<file path="src/rtl/twos_to_signmag_serial_pkg.sv">
// Shared types and helpers for the serial two's-complement to sign-magnitude decoder.
// The FSM encoding is fixed so that other serial codecs can reuse the same state values.
package twos_to_signmag_serial_pkg;

    typedef enum logic [1:0] {
        ST_IDLE = 2'd0,
        ST_CONV = 2'd1,
        ST_DONE = 2'd2
    } state_e;

    localparam int DEFAULT_WIDTH = 8;

    // Returns the bit-counter width needed to count WIDTH serial steps.
    function automatic int cnt_width(input int width);
        return $clog2(width);
    endfunction

endpackage

</file>
<file path="src/rtl/twos_to_signmag_serial_if.sv">
// Ready/valid stream bundle: a two's-complement word goes in, and sign, magnitude
// and the most-negative flag come out.
interface twos_to_signmag_serial_if
    import twos_to_signmag_serial_pkg::*;
#(
    parameter int WIDTH = DEFAULT_WIDTH
);
    logic             in_valid;
    logic             in_ready;
    logic [WIDTH-1:0] in_data;
    logic             out_valid;
    logic             out_ready;
    logic             out_sign;
    logic [WIDTH-1:0] out_mag;
    logic             out_min;

    modport master (
        output in_valid, in_data, out_ready,
        input  in_ready, out_valid, out_sign, out_mag, out_min
    );

    modport slave (
        input  in_valid, in_data, out_ready,
        output in_ready, out_valid, out_sign, out_mag, out_min
    );
endinterface

</file>
<file path="src/rtl/twos_to_signmag_serial_cell.sv">
// One-bit serial negation cell: bits are copied up to and including the first 1,
// and every later bit is inverted. The seen_one flop remembers whether that 1 has passed.
module tc_serial_cell (
    input  logic clk,
    input  logic rst,
    input  logic clr,
    input  logic en,
    input  logic bit_in,
    output logic bit_out
);
    logic seen_q;
    logic seen_d;

    always_comb begin
        bit_out = seen_q ? ~bit_in : bit_in;
        seen_d  = seen_q;
        if (clr) begin
            seen_d = 1'b0;
        end else if (en) begin
            seen_d = seen_q | bit_in;
        end
    end

    always_ff @(posedge clk) begin
        if (rst) begin
            seen_q <= 1'b0;
        end else begin
            seen_q <= seen_d;
        end
    end
endmodule

</file>
<file path="src/rtl/twos_to_signmag_serial.sv">
// Bit-serial two's-complement to sign-magnitude decoder. Non-negative words bypass
// the serial path; negative words are negated LSB first over WIDTH cycles.
module twos_to_signmag_serial
    import twos_to_signmag_serial_pkg::*;
#(
    parameter int WIDTH = DEFAULT_WIDTH
) (
    input  logic                         clk,
    input  logic                         reset_p,
    twos_to_signmag_serial_if.slave      bus
);
    localparam int CNT_W = cnt_width(WIDTH);
    localparam logic [CNT_W-1:0] LAST_CNT = CNT_W'(WIDTH - 1);
    localparam logic [WIDTH-1:0] MIN_MAG  = {1'b1, {(WIDTH-1){1'b0}}};

    state_e           state_q, state_d;
    logic [WIDTH-1:0] shreg_q, shreg_d;
    logic [WIDTH-2:0] acc_q, acc_d;
    logic [CNT_W-1:0] cnt_q, cnt_d;
    logic             in_ready_q, in_ready_d;
    logic             out_valid_q, out_valid_d;
    logic             out_sign_q, out_sign_d;
    logic [WIDTH-1:0] out_mag_q, out_mag_d;
    logic             out_min_q, out_min_d;

    logic             accept;
    logic             conv_en;
    logic             res_bit;
    logic [WIDTH-1:0] acc_shift;
    logic [WIDTH-1:0] mag_final;

    tc_serial_cell u_cell (
        .clk     (clk),
        .rst     (reset_p),
        .clr     (accept),
        .en      (conv_en),
        .bit_in  (shreg_q[0]),
        .bit_out (res_bit)
    );

    // Result bits enter at the top and walk down, so bit 0 of the magnitude arrives first.
    assign acc_shift = {res_bit, acc_q};
    assign mag_final = {res_bit, acc_q};

    always_comb begin
        state_d    = state_q;
        shreg_d    = shreg_q;
        acc_d      = acc_q;
        cnt_d      = cnt_q;
        out_sign_d = out_sign_q;
        out_mag_d  = out_mag_q;
        out_min_d  = out_min_q;
        accept     = 1'b0;
        conv_en    = 1'b0;

        case (state_q)
            ST_IDLE: begin
                if (bus.in_valid && in_ready_q) begin
                    accept  = 1'b1;
                    shreg_d = bus.in_data;
                    acc_d   = '0;
                    cnt_d   = '0;
                    if (!bus.in_data[WIDTH-1]) begin
                        state_d    = ST_DONE;
                        out_sign_d = 1'b0;
                        out_mag_d  = bus.in_data;
                        out_min_d  = 1'b0;
                    end else begin
                        state_d = ST_CONV;
                    end
                end
            end
            ST_CONV: begin
                conv_en = 1'b1;
                shreg_d = {1'b0, shreg_q[WIDTH-1:1]};
                acc_d   = acc_shift[WIDTH-1:1];
                cnt_d   = cnt_q + CNT_W'(1);
                if (cnt_q == LAST_CNT) begin
                    state_d    = ST_DONE;
                    cnt_d      = '0;
                    out_sign_d = 1'b1;
                    out_mag_d  = mag_final;
                    // Only the most negative word negates to a lone MSB.
                    out_min_d  = (mag_final == MIN_MAG);
                end
            end
            ST_DONE: begin
                if (bus.out_ready) begin
                    state_d    = ST_IDLE;
                    out_sign_d = 1'b0;
                    out_mag_d  = '0;
                    out_min_d  = 1'b0;
                end
            end
            default: begin
                state_d = ST_IDLE;
            end
        endcase

        in_ready_d  = (state_d == ST_IDLE);
        out_valid_d = (state_d == ST_DONE);
    end

    always_ff @(posedge clk) begin
        if (reset_p) begin
            state_q     <= ST_IDLE;
            shreg_q     <= '0;
            acc_q       <= '0;
            cnt_q       <= '0;
            in_ready_q  <= 1'b1;
            out_valid_q <= 1'b0;
            out_sign_q  <= 1'b0;
            out_mag_q   <= '0;
            out_min_q   <= 1'b0;
        end else begin
            state_q     <= state_d;
            shreg_q     <= shreg_d;
            acc_q       <= acc_d;
            cnt_q       <= cnt_d;
            in_ready_q  <= in_ready_d;
            out_valid_q <= out_valid_d;
            out_sign_q  <= out_sign_d;
            out_mag_q   <= out_mag_d;
            out_min_q   <= out_min_d;
        end
    end

    assign bus.in_ready  = in_ready_q;
    assign bus.out_valid = out_valid_q;
    assign bus.out_sign  = out_sign_q;
    assign bus.out_mag   = out_mag_q;
    assign bus.out_min   = out_min_q;
endmodule

</file>
<file path="src/flat_wrapper.sv">
// flat-port wrapper written by rule: the top's interface ports become plain ports
module twos_to_signmag_serial_flat import twos_to_signmag_serial_pkg::*;
#(
    parameter int WIDTH = DEFAULT_WIDTH
)
  (clk, reset_p, bus_in_valid, bus_in_data, bus_out_ready, bus_in_ready, bus_out_valid, bus_out_sign, bus_out_mag, bus_out_min);
  twos_to_signmag_serial_if #(.WIDTH(WIDTH)) bus_i ();
  input  logic clk;
  input  logic reset_p;
  input wire logic [$bits(bus_i.in_valid)-1:0] bus_in_valid;
  input wire logic [$bits(bus_i.in_data)-1:0] bus_in_data;
  input wire logic [$bits(bus_i.out_ready)-1:0] bus_out_ready;
  output wire logic [$bits(bus_i.in_ready)-1:0] bus_in_ready;
  output wire logic [$bits(bus_i.out_valid)-1:0] bus_out_valid;
  output wire logic [$bits(bus_i.out_sign)-1:0] bus_out_sign;
  output wire logic [$bits(bus_i.out_mag)-1:0] bus_out_mag;
  output wire logic [$bits(bus_i.out_min)-1:0] bus_out_min;
  assign bus_i.in_valid = bus_in_valid;
  assign bus_i.in_data = bus_in_data;
  assign bus_i.out_ready = bus_out_ready;
  assign bus_in_ready = bus_i.in_ready;
  assign bus_out_valid = bus_i.out_valid;
  assign bus_out_sign = bus_i.out_sign;
  assign bus_out_mag = bus_i.out_mag;
  assign bus_out_min = bus_i.out_min;
  twos_to_signmag_serial #(.WIDTH(WIDTH)) u_core (.clk(clk), .reset_p(reset_p), .bus(bus_i));
endmodule
</file>
<file path="config.mk">
export PLATFORM = asap7
export DESIGN_NAME = twos_to_signmag_serial_flat
export DESIGN_NICKNAME = d
export VERILOG_FILES = /design/src/rtl/twos_to_signmag_serial_pkg.sv /design/src/rtl/twos_to_signmag_serial_if.sv /design/src/rtl/twos_to_signmag_serial_cell.sv /design/src/rtl/twos_to_signmag_serial.sv /design/src/flat_wrapper.sv
export SDC_FILE = /design/constraint.sdc
export NUM_CORES = 1
export LEC_CHECK = 0
export BUFFER_PORTS_ARGS = -buffer_cell BUFx4_ASAP7_75t_R
export CORE_ASPECT_RATIO = 0.5
export CORE_MARGIN = 1
export CORE_UTILIZATION = 55
export CORNER = TC
export CTS_CLUSTER_SIZE = 12
export DETAILED_ROUTE_END_ITERATION = 8
export PLACE_DENSITY = 0.77
export SYNTH_ARGS = -nofsm -noshare
export SYNTH_HDL_FRONTEND = slang
export SYNTH_SLANG_ARGS = --single-unit
</file>
<file path="constraint.sdc">
# times in ps, capacitances in fF
create_clock -name clk -period 650 [get_ports clk]
set_clock_uncertainty 20 [all_clocks]
set_input_delay 130 -clock clk [delete_from_list [all_inputs] [get_ports clk]]
set_output_delay 130 -clock clk [all_outputs]
set_load 0.5 [all_outputs]
</file>
== Yosys cells after proc, flatten, opt, wreduce, memory -nomap -nowiden ==
Cells that the tools add are included.
W data, S select, Z words.
Operators by class
  muxes and demuxes: 28
  bitwise operators: 2
  reductions and logical operators: 8
  $add $sub $neg: 1
  eq/ne operators: 9
Operators by type and width (number)
  $mux W8: 5
  $pmux W8 S3: 1
  $pmux W8 S2: 1
  $pmux W7 S2: 1
  $mux W1: 9
  $eq A8 B8 Y1 const B: 1
  $mux W2: 4
  $mux W7: 1
  $mux W3: 2
  $pmux W1 S3: 2
  $pmux W2 S3: 1
  $pmux W3 S2: 1
  $reduce_and A5 Y1: 1
  $eq A2 B2 Y1 const B: 2
  $logic_not A2 Y1: 2
  $ne A2 B1 Y1 const B: 2
  $ne A2 B2 Y1 const B: 2
  $add A3 B1 Y3 const B: 1
  $eq A3 B3 Y1 const B: 1
  $reduce_bool A3 Y1: 1
  $eq A2 B1 Y1 const B: 1
  $reduce_and A2 Y1: 1
  $reduce_bool A2 Y1: 1
  $reduce_or A2 Y1: 1
  other kinds (3): 3
Storage, ports and cells
  bits in registers: 33
  output and inout bits: 12
  input port bits: 12

== Logic depth before layout (Yosys ltp) ==
Gate-level depths: netlist of run 1.
  depth in word-level cells: 5
  gate-level depth with buffers: 6
  depth with buffers taken out: 4

== Hierarchy ==
From an unflattened synthesis of run 1, not the netlist that was laid out.
Second synthesis, totals
  cell total of the unflattened synthesis: 211
  area, all modules: 26.521 um^2
Modules (own cells, without submodules)
  twos_to_signmag_serial: area each 25.807 um^2, seq. area each 9.040 um^2, instances 1, cells each 207
  tc_serial_cell: area each 0.714 um^2, seq. area each 0.292 um^2, instances 1, cells each 4

== Worst setup path after synthesis of run 1 ==
Ideal clock, no wire load.
  path kind: input to register
  start: in bus_in_data[7]
  end: reg u_core.out_mag_q[0] (netlist: u_core.bus.out_mag[0])
  buffers on the path: 0
  arrival time: 244.5 ps
  library setup time: 20.2 ps
  slack: 365.3 ps
  data required time: 609.8 ps
  stages on the path: 4
  path through: INVx1 -> AO31x2 -> NAND3x1 -> OA211x2
Between the ends
  word-level cells in the longest chain between the ends: 2
RTL lines
  start: declaration: line flat_wrapper.sv:11  | input wire logic [$bits(bus_i.in_data)-1:0] bus_in_data;
  $ne A2 B2 Y1 (no line)
  $reduce_and A5 Y1 (no line)
  end signal: assignment: line twos_to_signmag_serial.sv:123  | out_mag_q <= out_mag_d;
  end: declaration: line twos_to_signmag_serial.sv:23  | logic [WIDTH-1:0] out_mag_q, out_mag_d;
No other way between the ends.
A chain may end at the register's enable or synchronous reset.

== Worst setup path after layout of run 1 ==
  start: reg u_core.state_q[0]
  end: reg u_core.shreg_q[3]
Between the ends
  word-level cells in the longest chain between the ends: 3
  elaborated cells on any way between the ends: 6
  those cells by class: eq/ne: 2; mux: 1; reduce/logical: 3
RTL lines
  start: declaration: line twos_to_signmag_serial.sv:16  | state_e state_q, state_d;
  start signal: assignment: line twos_to_signmag_serial.sv:116  | state_q <= state_d;
  $logic_not A2 Y1 or $eq A2 B1 Y1 (tied branches): line twos_to_signmag_serial.sv:56  | case (state_q)
  $ne A2 B1 Y1 (no line) or $reduce_bool A2 Y1 (tied branches)
  $reduce_and A2 Y1 (no line)
  end signal: assignment: line twos_to_signmag_serial.sv:117  | shreg_q <= shreg_d;
  end: declaration: line twos_to_signmag_serial.sv:17  | logic [WIDTH-1:0] shreg_q, shreg_d;
Several ways; a longest one is shown, not always the timed one.

==> impl_results.md, run 1 <==
* Die X at 12.1 µm
* Global-route wire length before repair at 779 µm
* Area growth syn-to-layout at 10.2%
* Row cnt at 18
* Synth Area per Inst at 0.130 µm²
* Syn nets at 227
* Register area at 9.33 µm²
* Clock latency on the worst-skew pair at 52 ps
* Net Sw Frac at 29.5%
* Hold-fix buffers, CTS at 0
* Buf/Inv on CP at 1
* Synth area leader: DFFHQNx1
* Initial Utilization at 57.4%
* Synth warn at 1
* P_int at 0.119 mW
* Hold path depth at 2
* Final Hold Fails at 0
* Clock power frac at 26.0%
* Register-to-register setup slack at 245 ps
* Core area at 48.6 µm²
* Share of post-route cells with drive strength above 1 at 34.8%
* Fin Hold WS at 46.3 ps
* Unrepaired setup endpoints after global routing: no
* Mapped cell area at 27.9 µm²
* Total CTS buffers at 5
* CTS tree: done
* Gate power share at 31.7%
* GRT Util Overall at 7.18%
* Multi-input logic area at 15.8 µm²
* Synth area leaders: DFFHQNx1 (33%), AO21x1 (10%), AO31x2 (7.5%)
* Drt drc at 0
* Setup-failing EPs final at 0
* Iteration-0 DRC Markers at 91
* Via count at 1927
* Tightest Hold Check Type: flop to flop
* Max stage delay on crit path at 131 ps
* Setup WS post-layout at 245 ps
* GRT overflow at 0
* Final min period at 405 ps
* Die area at 84.9 µm²
* Filler cell count at 260
* Post-CTS setup buffer count at 0
* Clock buffer depth at 2
* Req. time, crit path at 670 ps
* Vias in the first global route at 1705
* Rel. slew slack at 43.3%
* Critical-path cell list: INVx2 > AO21x1 > NAND2x1 > OA211x2
* Die H at 7.03 µm
* Routed Antenna Nets at 0
* Clock sinks at 32
* Max Cap Viol at 0
* First-pass iteration count of the detailed router at 3
* Final worst-path cycle share at 62.4%
* Worst path depth at 4
* Critical Path Start Type: flop
* Slew Viols, Final at 0
* Net Switching at 0.0497 mW
* Routability Congestion at 0.512
* Diodes inserted at 0
* CTS clock-pin slew for the worst setup and hold paths at 31 ps
* Cts repair resizes at 0
* Nets at 241
* Worst reg-to-reg path cell count at 4
* Dpl hpwl at 353 µm
* Power density cells at 5480 mW/mm²
* Port bufs at 23
* Largest net degree at the start of global routing at 40
* Setup TNS Final at 0 ps
* Final wirelength at 477 µm
* Crit-path slowest cell: DFFHQNx1
* Place WS at 247 ps
* Delay-heaviest family, CP: flip-flops
* Ports at 24
* Sequential fraction of the synthesis area at 33.5%
* H-tree Lvls at 2
* Area share of the largest cell type after synthesis at 33.5%
* Worst Setup End Kind: flop
* Wire per inst at 1.79 µm
* Max VDD drop at 2120 µV
* Synthesized flop and latch total at 32
* Cell variety after synth at 27
* FMAX at 2470 MHz
* Root buffer cell: BUFx2
* Worst-margin pin slew at 181 ps
* Mapped Cells at 215
* Pleak at 26.5 nW
* Crit Path Class: flop to flop
* Crit path DAT at 425 ps
* Vias/cell at 7.24
* CP Max Fanout at 21
* Status: complete, no violations
* Reg power frac at 42.3%
## layout make-up
type                       instances  share of cell area (%)
inverter                          26                    3.80
multi-input combinational        140                    51.6
timing repair buffer              24                    7.93
sequential                        32                    30.4
clock buffer                       8                    2.90
tap                               36                    3.42
## registers in the layout (all words and copies together), names as in the netlist
signal	flops
u_core.bus.out_mag	8
u_core.u_cell.seen_q	1
u_core.shreg_q	8
u_core.state_q	1
u_core.acc_q	7
u_core.cnt_q	3
u_core.bus.out_sign	1
u_core.bus.out_valid	1
u_core.bus.out_min	1
u_core.bus.in_ready	1
## layer usage
layer / GRT usage (%) / share of wire [%] / routed length [µm] / vias to the layer above
M7: 0 / 0 / 0 / -
M6: 0 / 0 / 0 / 0
M5: 3.05 / 4.0 / 19 / 0
M4: 2.30 / 9.2 / 44 / 22
M3: 12.4 / 43 / 203 / 119
M2: 17.6 / 44 / 209 / 1008
M1: - / - / - / 778
## logic make-up (layout without fill, tap and decap cells)
| family | count (synthesis) | after routing | share of synthesized area (%) |
|---|---|---|---|
| flip-flops | 32 | 32 | 33.5 |
| AO/OA/AOI/OAI | 81 | 81 | 36.9 |
| AND/OR/NAND/NOR | 58 | 58 | 19.3 |
| XOR/XNOR | 1 | 1 | 0.576 |
| buffers and inverters | 43 | 58 | 9.68 |
## synth_stat cells
| library cell | instances |
|---|---|
| AOI21x1 | 13 |
| INVx2 | 2 |
| INVx1 | 24 |
| OAI21x1 | 4 |
| AOI22x1 | 1 |
| NOR2x1 | 8 |
| AND3x1 | 10 |
| OR3x1 | 13 |
| AO31x2 | 9 |
| BUFx4f | 1 |
| AO21x1 | 32 |
| NAND2x1 | 5 |
| AND2x2 | 10 |
| OA31x2 | 7 |
| NAND3x1 | 1 |
| BUFx2 | 11 |
| BUFx6f | 3 |
| NOR3x1 | 2 |
| OA21x2 | 1 |
| OR2x2 | 4 |
| AND4x1 | 3 |
| BUFx3 | 2 |
| DFFHQNx1 | 32 |
| OR5x1 | 1 |
| XNOR2x2 | 1 |
| OR4x1 | 1 |
| OA211x2 | 14 |
## worst paths after layout
path                                         from           endpoint
worst min register to register  u_core.shreg_q[7]  u_core.shreg_q[7]
worst max register to register  u_core.state_q[0]  u_core.shreg_q[3]
worst min-delay path            u_core.shreg_q[7]  u_core.shreg_q[7]
worst max-delay path            u_core.state_q[0]  u_core.shreg_q[3]
## power groups by stage
stage          clock network, mW  registers (mW)  logic [mW]
3_5_place_dp                   0          0.0738      0.0533
2_1_floorplan                  0          0.0726      0.0463
3_3_place_gp                   0          0.0737      0.0527
4_1_cts                   0.0441          0.0712      0.0534
6_report                  0.0438          0.0712      0.0533
5_1_grt                   0.0462          0.0715      0.0558
## metrics by stage
step	cells	cell area, µm²	total power, mW	util [%]
after floorplan	215	27.9	0.119	-
after global placement	258	29.8	0.126	61.4
after detailed placement	258	29.8	0.127	61.4
after CTS	266	30.7	0.169	63.2
after global routing	266	30.7	0.173	63.2
final	266	30.7	0.168	63.2
## cells in the final DEF (no fill, tap or decap), types with 5 or more instances in the layout
cell      instances
AO21x1           32
DFFHQNx1         32
INVx1            24
BUFx4            23
OA211x2          14
OR3x1            13
AOI21x1          13
AND3x1           10
AND2x2           10
AO31x2            9
NOR2x1            8
OA31x2            7
NAND2x1           5
BUFx2             5
## tightest hold or removal path, cell delays in order, from the launching register on
cell and delay [ps]:
DFFHQNx1 56, AO21x1 19, AOI21x1 9
Note: power is estimated with default switching activity, not from simulation.
==> inputs of run 2 (changes only) <==
==> constraint.sdc (replaced) <==
# times in ps, capacitances in fF
create_clock -name clk -period 380 [get_ports clk]
set_clock_uncertainty 20 [all_clocks]
set_input_delay 76 -clock clk [delete_from_list [all_inputs] [get_ports clk]]
set_output_delay 76 -clock clk [all_outputs]
set_load 0.5 [all_outputs]
==> run 2 against run 1 <==
Die area is the same; sequential power grew 70%; sequential cell count is the same; setup slack lost 200 ps; hold slack lost 11 ps; design area grew 1.1%; clock power grew 28%; register-to-register slack lost 160 ps; non-clock buffer count grew 7; combinational power grew 80%; global-route usage grew 0.071 points; highest routed layer unchanged.
==> impl_results.md, run 2 (synthesis gave the netlist of run 1 again) <==
* Final worst-path cycle share at 87.7%
* Wire per inst at 1.80 µm (was 1.79 µm)
* Clock sinks at 32 (unchanged)
* Setup TNS Final at 0 ps (unchanged)
* Status: complete, no violations (unchanged)
* Post-CTS setup buffer count at 0 (unchanged)
* Die H at 7.03 µm (unchanged)
* Core area at 48.6 µm² (unchanged)
* Register area at 9.33 µm² (unchanged)
* Setup-failing EPs final at 0 (unchanged)
* Row cnt at 18 (unchanged)
* Hold-fix buffers, CTS at 0 (unchanged)
* Final Hold Fails at 0 (unchanged)
* Root buffer cell: BUFx2 (unchanged)
* Worst-margin pin slew at 104 ps (was 181 ps)
* Rel. slew slack at 67.4% (was 43.3%)
* Routability Congestion at 0.520 (was 0.512)
* GRT overflow at 0 (unchanged)
* Unrepaired setup endpoints after global routing: no (unchanged)
* H-tree Lvls at 2 (unchanged)
* Fin util at 64.0% (was 63.2%)
* Clock latency on the worst-skew pair at 51 ps (was 52 ps)
* Die X at 12.1 µm (unchanged)
* Crit Path Class: flop to primary output (was flop to flop)
* Largest net degree at the start of global routing at 27 (was 40)
* Vias in the first global route at 1822 (was 1705)
* Reg2reg start: u_core.bus.out_valid (was u_core.state_q[0])
* Hold Path End: u_core.acc_q[3] (was u_core.shreg_q[7])
* Final min period at 333 ps
* Diodes inserted at 0 (unchanged)
* Crit path DAT at 237 ps (was 425 ps)
* Most frequent cells in the layout: AO21x1 (32), DFFHQNx1 (32), INVx1 (24) (unchanged)
* First-pass iteration count of the detailed router at 3 (unchanged)
* Area growth syn-to-layout at 11.5% (was 10.2%)
* Cts repair resizes at 0 (unchanged)
* Routed Antenna Nets at 0 (unchanged)
* Hold_sp: reset_p (was u_core.shreg_q[7])
* Dpl hpwl at 366 µm (was 353 µm)
* Slew Viols, Final at 0 (unchanged)
* CTS tree: done (unchanged)
* CTS clock-pin slew for the worst setup and hold paths at 29 ps (was 31 ps)
* Multi-input logic area at 15.8 µm² (unchanged)
* Register-to-register setup slack at 84 ps (was 245 ps)
* Global-route wire length before repair at 805 µm (was 779 µm)
* Ports at 24 (unchanged)
* Setup crit start: u_core.bus.out_valid (was u_core.state_q[0])
* Nets at 248 (was 241)
* Reg-to-Reg End: u_core.bus.out_mag[2] (was u_core.shreg_q[3])
* Worst reg-to-reg path cell count at 5 (was 4)
* Die area at 84.9 µm² (unchanged)
* Drt drc at 0 (unchanged)
* Total CTS buffers at 5 (unchanged)
* CP Max Fanout at 24 (was 21)
* Tightest Hold Check Type: input port to flop (was flop to flop)
* FMAX at 3000 MHz
* Hold path depth at 2 (unchanged)
* Power density cells at 8790 mW/mm² (was 5480 mW/mm²)
* Req. time, crit path at 284 ps (was 670 ps)
* Share of post-route cells with drive strength above 1 at 36.7% (was 34.8%)
* GRT Util Overall at 7.25% (was 7.18%)
* Max VDD drop at 3330 µV (was 2120 µV)
* Vias/cell at 7.40 (was 7.24)
* Clock buffer depth at 2 (unchanged)
* Max Cap Viol at 0 (unchanged)
* Critical Path Start Type: flop (unchanged)
* Filler cell count at 254 (was 260)
* Final wirelength at 492 µm (was 477 µm)
* Iteration-0 DRC Markers at 35 (was 91)
* Worst Setup End Kind: primary output (was flop)
* Initial Utilization at 57.4% (unchanged)
* Pleak at 27.1 nW (was 26.5 nW)
* Via count at 2021 (was 1927)
* Port bufs at 23 (unchanged)
==> run 2: cell type report <==
| class | instances | area share (%) |
|---|---|---|
| Clock buffer | 8 | 2.02 |
| Inverter | 26 | 3.76 |
| Multi-Input combinational cell | 140 | 51.0 |
| Sequential cell | 32 | 30.0 |
| Tap cell | 36 | 3.38 |
| Timing Repair Buffer | 31 | 9.81 |
==> run 2: routing by layer <==
layer / vias up / wire, µm / track usage, %
M6: 0 / 0 / 0
M3: 112 / 226 / 13.5
M2: 1095 / 208 / 16.9
M7: - / 0 / 0
M5: 0 / 19 / 2.95
M1: 792 / - / -
M4: 22 / 37 / 2.21
==> run 2: report_power, final <==
| part | total [mW] | internal (mW) | switching (mW) | leakage (nW) |
|---|---|---|---|---|
| Sequential | 0.121 | 0.115 | 0.00559 | 7.13 |
| Combinational | 0.0957 | 0.0501 | 0.0456 | 19.4 |
| Clock | 0.0562 | 0.0233 | 0.0330 | 0.614 |
| Total | 0.273 | 0.189 | 0.0842 | 27.1 |
==> run 2: worst max-delay path by stage <==
stage | slack [ps] | cells past startpoint | end
CTS | 47 | 3 | bus_out_valid
floorplan | 136 | 5 | u_core.bus.out_min
detailed placement | 89 | 4 | u_core.bus.out_mag[2]
global placement | 95 | 4 | u_core.bus.out_mag[0]
global route | 36 | 3 | bus_out_valid
finish | 47 | 3 | bus_out_valid
==> run 2: metrics by stage <==
stage	area (µm²)	hold WS, ps	power, mW	setup slack (ps)	cells
3_5_place_dp	30.4	45.9	0.221	88.7	265
5_1_grt	31.1	33.8	0.281	36.4	273
3_3_place_gp	30.4	46.2	0.219	95.0	265
4_1_cts	31.1	34.3	0.274	47.0	273
6_report	31.1	35.0	0.273	46.9	273
2_1_floorplan	27.9	44.3	0.203	136	215
==> run 2: worst max-delay path, cell delays in order (launching register included) <==
cell,delay (ps)
DFFHQNx1,85
INVx2,18
BUFx3,44
BUFx4,39
==> inputs of run 3 (changes only) <==
--- a/config.mk
+++ b/config.mk
@@ -5,7 +5,7 @@
 export SDC_FILE = /design/constraint.sdc
 export NUM_CORES = 1
 export LEC_CHECK = 0
-export BUFFER_PORTS_ARGS = -buffer_cell BUFx4_ASAP7_75t_R
+export BUFFER_PORTS_ARGS = -buffer_cell BUFx2_ASAP7_75t_R
 export CORE_ASPECT_RATIO = 0.5
 export CORE_MARGIN = 1
 export CORE_UTILIZATION = 55
==> run 3 against run 2 <==
Clock power rose by 2%; sequential cell count is the same; core utilization is 1.2 points lower; cell count grew 0.37%; clock-buffer cell count is the same; via count decreased by 1.1%; wire length rose by 2.6%; global-route usage is 0.34 points higher; sequential share of layout area up 0.58 points; highest routed layer unchanged; largest cell class unchanged; maximum frequency fell by 2.1%; non-clock buffer count increased by 1.
==> impl_results.md, run 3 (synthesis gave the netlist of run 1 again) <==
* Largest net degree at the start of global routing at 25 (was 27)
* Final min period at 340 ps (was 333 ps)
* Die area at 84.9 µm² (unchanged)
* Worst reg-to-reg path cell count at 4 (was 5)
* Final wirelength at 505 µm (was 492 µm)
* Dpl hpwl at 373 µm (was 366 µm)
* Net Sw Frac at 31.7% (was 30.9%)
* Nets at 249 (was 248)
* Via count at 1998 (was 2021)
* Max VDD drop at 3180 µV (was 3330 µV)
* Worst-margin pin slew at 110 ps (was 104 ps)
* Cts repair resizes at 0 (unchanged)
* Crit path DAT at 244 ps (was 237 ps)
* Net Switching at 0.0856 mW (was 0.0842 mW)
* GRT overflow at 0 (unchanged)
* Clock sinks at 32 (unchanged)
* Die H at 7.03 µm (unchanged)
* Share of post-route cells with drive strength above 1 at 37.0% (was 36.7%)
* Diodes inserted at 0 (unchanged)
* CTS clock-pin slew for the worst setup and hold paths at 28 ps (was 29 ps)
* Total CTS buffers at 5 (unchanged)
* Delay-heaviest family, CP: flip-flops (was buffers and inverters)
* P_int at 0.184 mW (was 0.189 mW)
* Final Hold Fails at 0 (unchanged)
* Row cnt at 18 (unchanged)
* Tightest Hold Check Type: input port to flop (unchanged)
* Core area at 48.6 µm² (unchanged)
* Global-route wire length before repair at 835 µm (was 805 µm)
* Critical-path cell list: INVx2 > BUFx3 > BUFx2 (was INVx2 > BUFx3 > BUFx4)
* Drt drc at 0 (unchanged)
* Setup TNS Final at 0 ps (unchanged)
* CTS tree: done (unchanged)
* Initial Utilization at 57.4% (unchanged)
* Reg2reg start: u_core.state_q[0] (was u_core.bus.out_valid)
* FMAX at 2940 MHz (was 3000 MHz)
* Max Cap Viol at 0 (unchanged)
* Worst Setup End Kind: primary output (unchanged)
* Rel. slew slack at 65.5% (was 67.4%)
* Reg power frac at 45.0% (was 44.3%)
* Clock buffer depth at 2 (unchanged)
* Setup-failing EPs final at 0 (unchanged)
* Status: complete, no violations (unchanged)
* Worst path depth at 3 (unchanged)
* Final worst-path cycle share at 89.6% (was 87.7%)
* Unrepaired setup endpoints after global routing: no (unchanged)
* GRT Util Overall at 7.59% (was 7.25%)
* Req. time, crit path at 284 ps (about the same)
* Slew Viols, Final at 0 (unchanged)
* Gate power share at 33.8% (was 35.1%)
* Die X at 12.1 µm (unchanged)
* Max stage delay on crit path at 101 ps (was 85 ps)
* Power density cells at 8860 mW/mm² (was 8790 mW/mm²)
* Port bufs at 23 (unchanged)
* Clock latency on the worst-skew pair at 51 ps (about the same)
* Iteration-0 DRC Markers at 98 (was 35)
* Crit Path Class: flop to primary output (unchanged)
* Post-CTS setup buffer count at 0 (unchanged)
* Ports at 24 (unchanged)
* Routed Antenna Nets at 0 (unchanged)
* CP Max Fanout at 24 (unchanged)
* Most frequent cells in the layout: AO21x1 (32), DFFHQNx1 (32), BUFx2 (30) (was AO21x1 (32), DFFHQNx1 (32), INVx1 (24))
* Setup crit start: u_core.bus.out_valid (unchanged)
* Root buffer cell: BUFx2 (unchanged)
* Vias in the first global route at 1852 (was 1822)
* Clock power frac at 21.2% (was 20.6%)
* Timing endpoint of the critical path: bus_out_valid (unchanged)
* Place WS at 86.7 ps (was 88.7 ps)
* Area growth syn-to-layout at 9.37% (was 11.5%)
* H-tree Lvls at 2 (unchanged)
* Setup WS post-layout at 39.6 ps (was 46.9 ps)
* Reg-to-Reg End: u_core.bus.out_mag[3] (was u_core.bus.out_mag[2])
* Pleak at 25.8 nW (was 27.1 nW)
* Crit-path slowest cell: DFFHQNx1 (unchanged)
* Routability Congestion at 0.514 (was 0.520)
* Critical Path Start Type: flop (unchanged)
* Wire per inst at 1.84 µm (was 1.80 µm)
* Register-to-register setup slack at 86 ps (was 84 ps)
* First-pass iteration count of the detailed router at 4 (was 3)
* Buf/Inv on CP at 3 (unchanged)
* Vias/cell at 7.29 (was 7.40)
* Hold-fix buffers, CTS at 0 (unchanged)
[run 3: cell count changes in the layout (fill, tap and decap cells not counted)]
cell,before,now
BUFx3,8,9
BUFx2,7,30
BUFx4,23,0
[run 3: power by group through the flow]
stage / clock [mW] / sequential [mW] / combinational (mW)
detailed placement: 0 / 0.126 / 0.0910
floorplan: 0 / 0.124 / 0.0791
CTS: 0.0574 / 0.121 / 0.0912
finish: 0.0572 / 0.122 / 0.0913
global placement: 0 / 0.126 / 0.0893
global route: 0.0610 / 0.122 / 0.0953
[run 3: through the flow]
step	util, %	total power, mW	cell area [µm²]	hold WS (ps)	std cells
CTS	62.8	0.270	30.5	32.5	274
detailed placement	61.5	0.217	29.8	47.1	266
global route	62.8	0.278	30.5	30.8	274
floorplan	-	0.203	27.9	44.3	215
global placement	61.5	0.215	29.8	46.5	266
finish	62.8	0.270	30.5	34.3	274
[run 3: final cells by class]
type | instances | area (µm²)
repair buffers | 32 | 2.46
clock buffers | 8 | 0.627
multi-input cells | 140 | 15.8
inverters | 26 | 1.17
well taps | 36 | 1.05
fillers | 246 | 18.1
flip-flops and latches | 32 | 9.33
[run 3: worst min path at each step]
stage,startpoint,endpoint,depth (start not counted)
finish,bus_in_data[7],u_core.state_q[0],3
global route,bus_in_data[7],u_core.shreg_q[7],3
CTS,bus_in_data[7],u_core.state_q[0],3
detailed placement,u_core.shreg_q[7],u_core.shreg_q[7],2
global placement,u_core.shreg_q[7],u_core.shreg_q[7],2
floorplan,u_core.shreg_q[7],u_core.shreg_q[7],2
[run 3: metal layers]
layer	wire length, µm	GRT usage [%]	vias up
M1	-	-	794
M2	204	17.6	1053
M3	235	14.2	130
M4	47	2.44	21
M5	19	3.00	0
M6	0	0	0
M7	0	0	-
[run 3: worst min-delay path: cells and delay by family]
kind / cells / cell delay, ps
AOI/OAI and AO/OA: 1 / 11
buffers and inverters: 1 / 17
and+or+nand+nor: 1 / 17
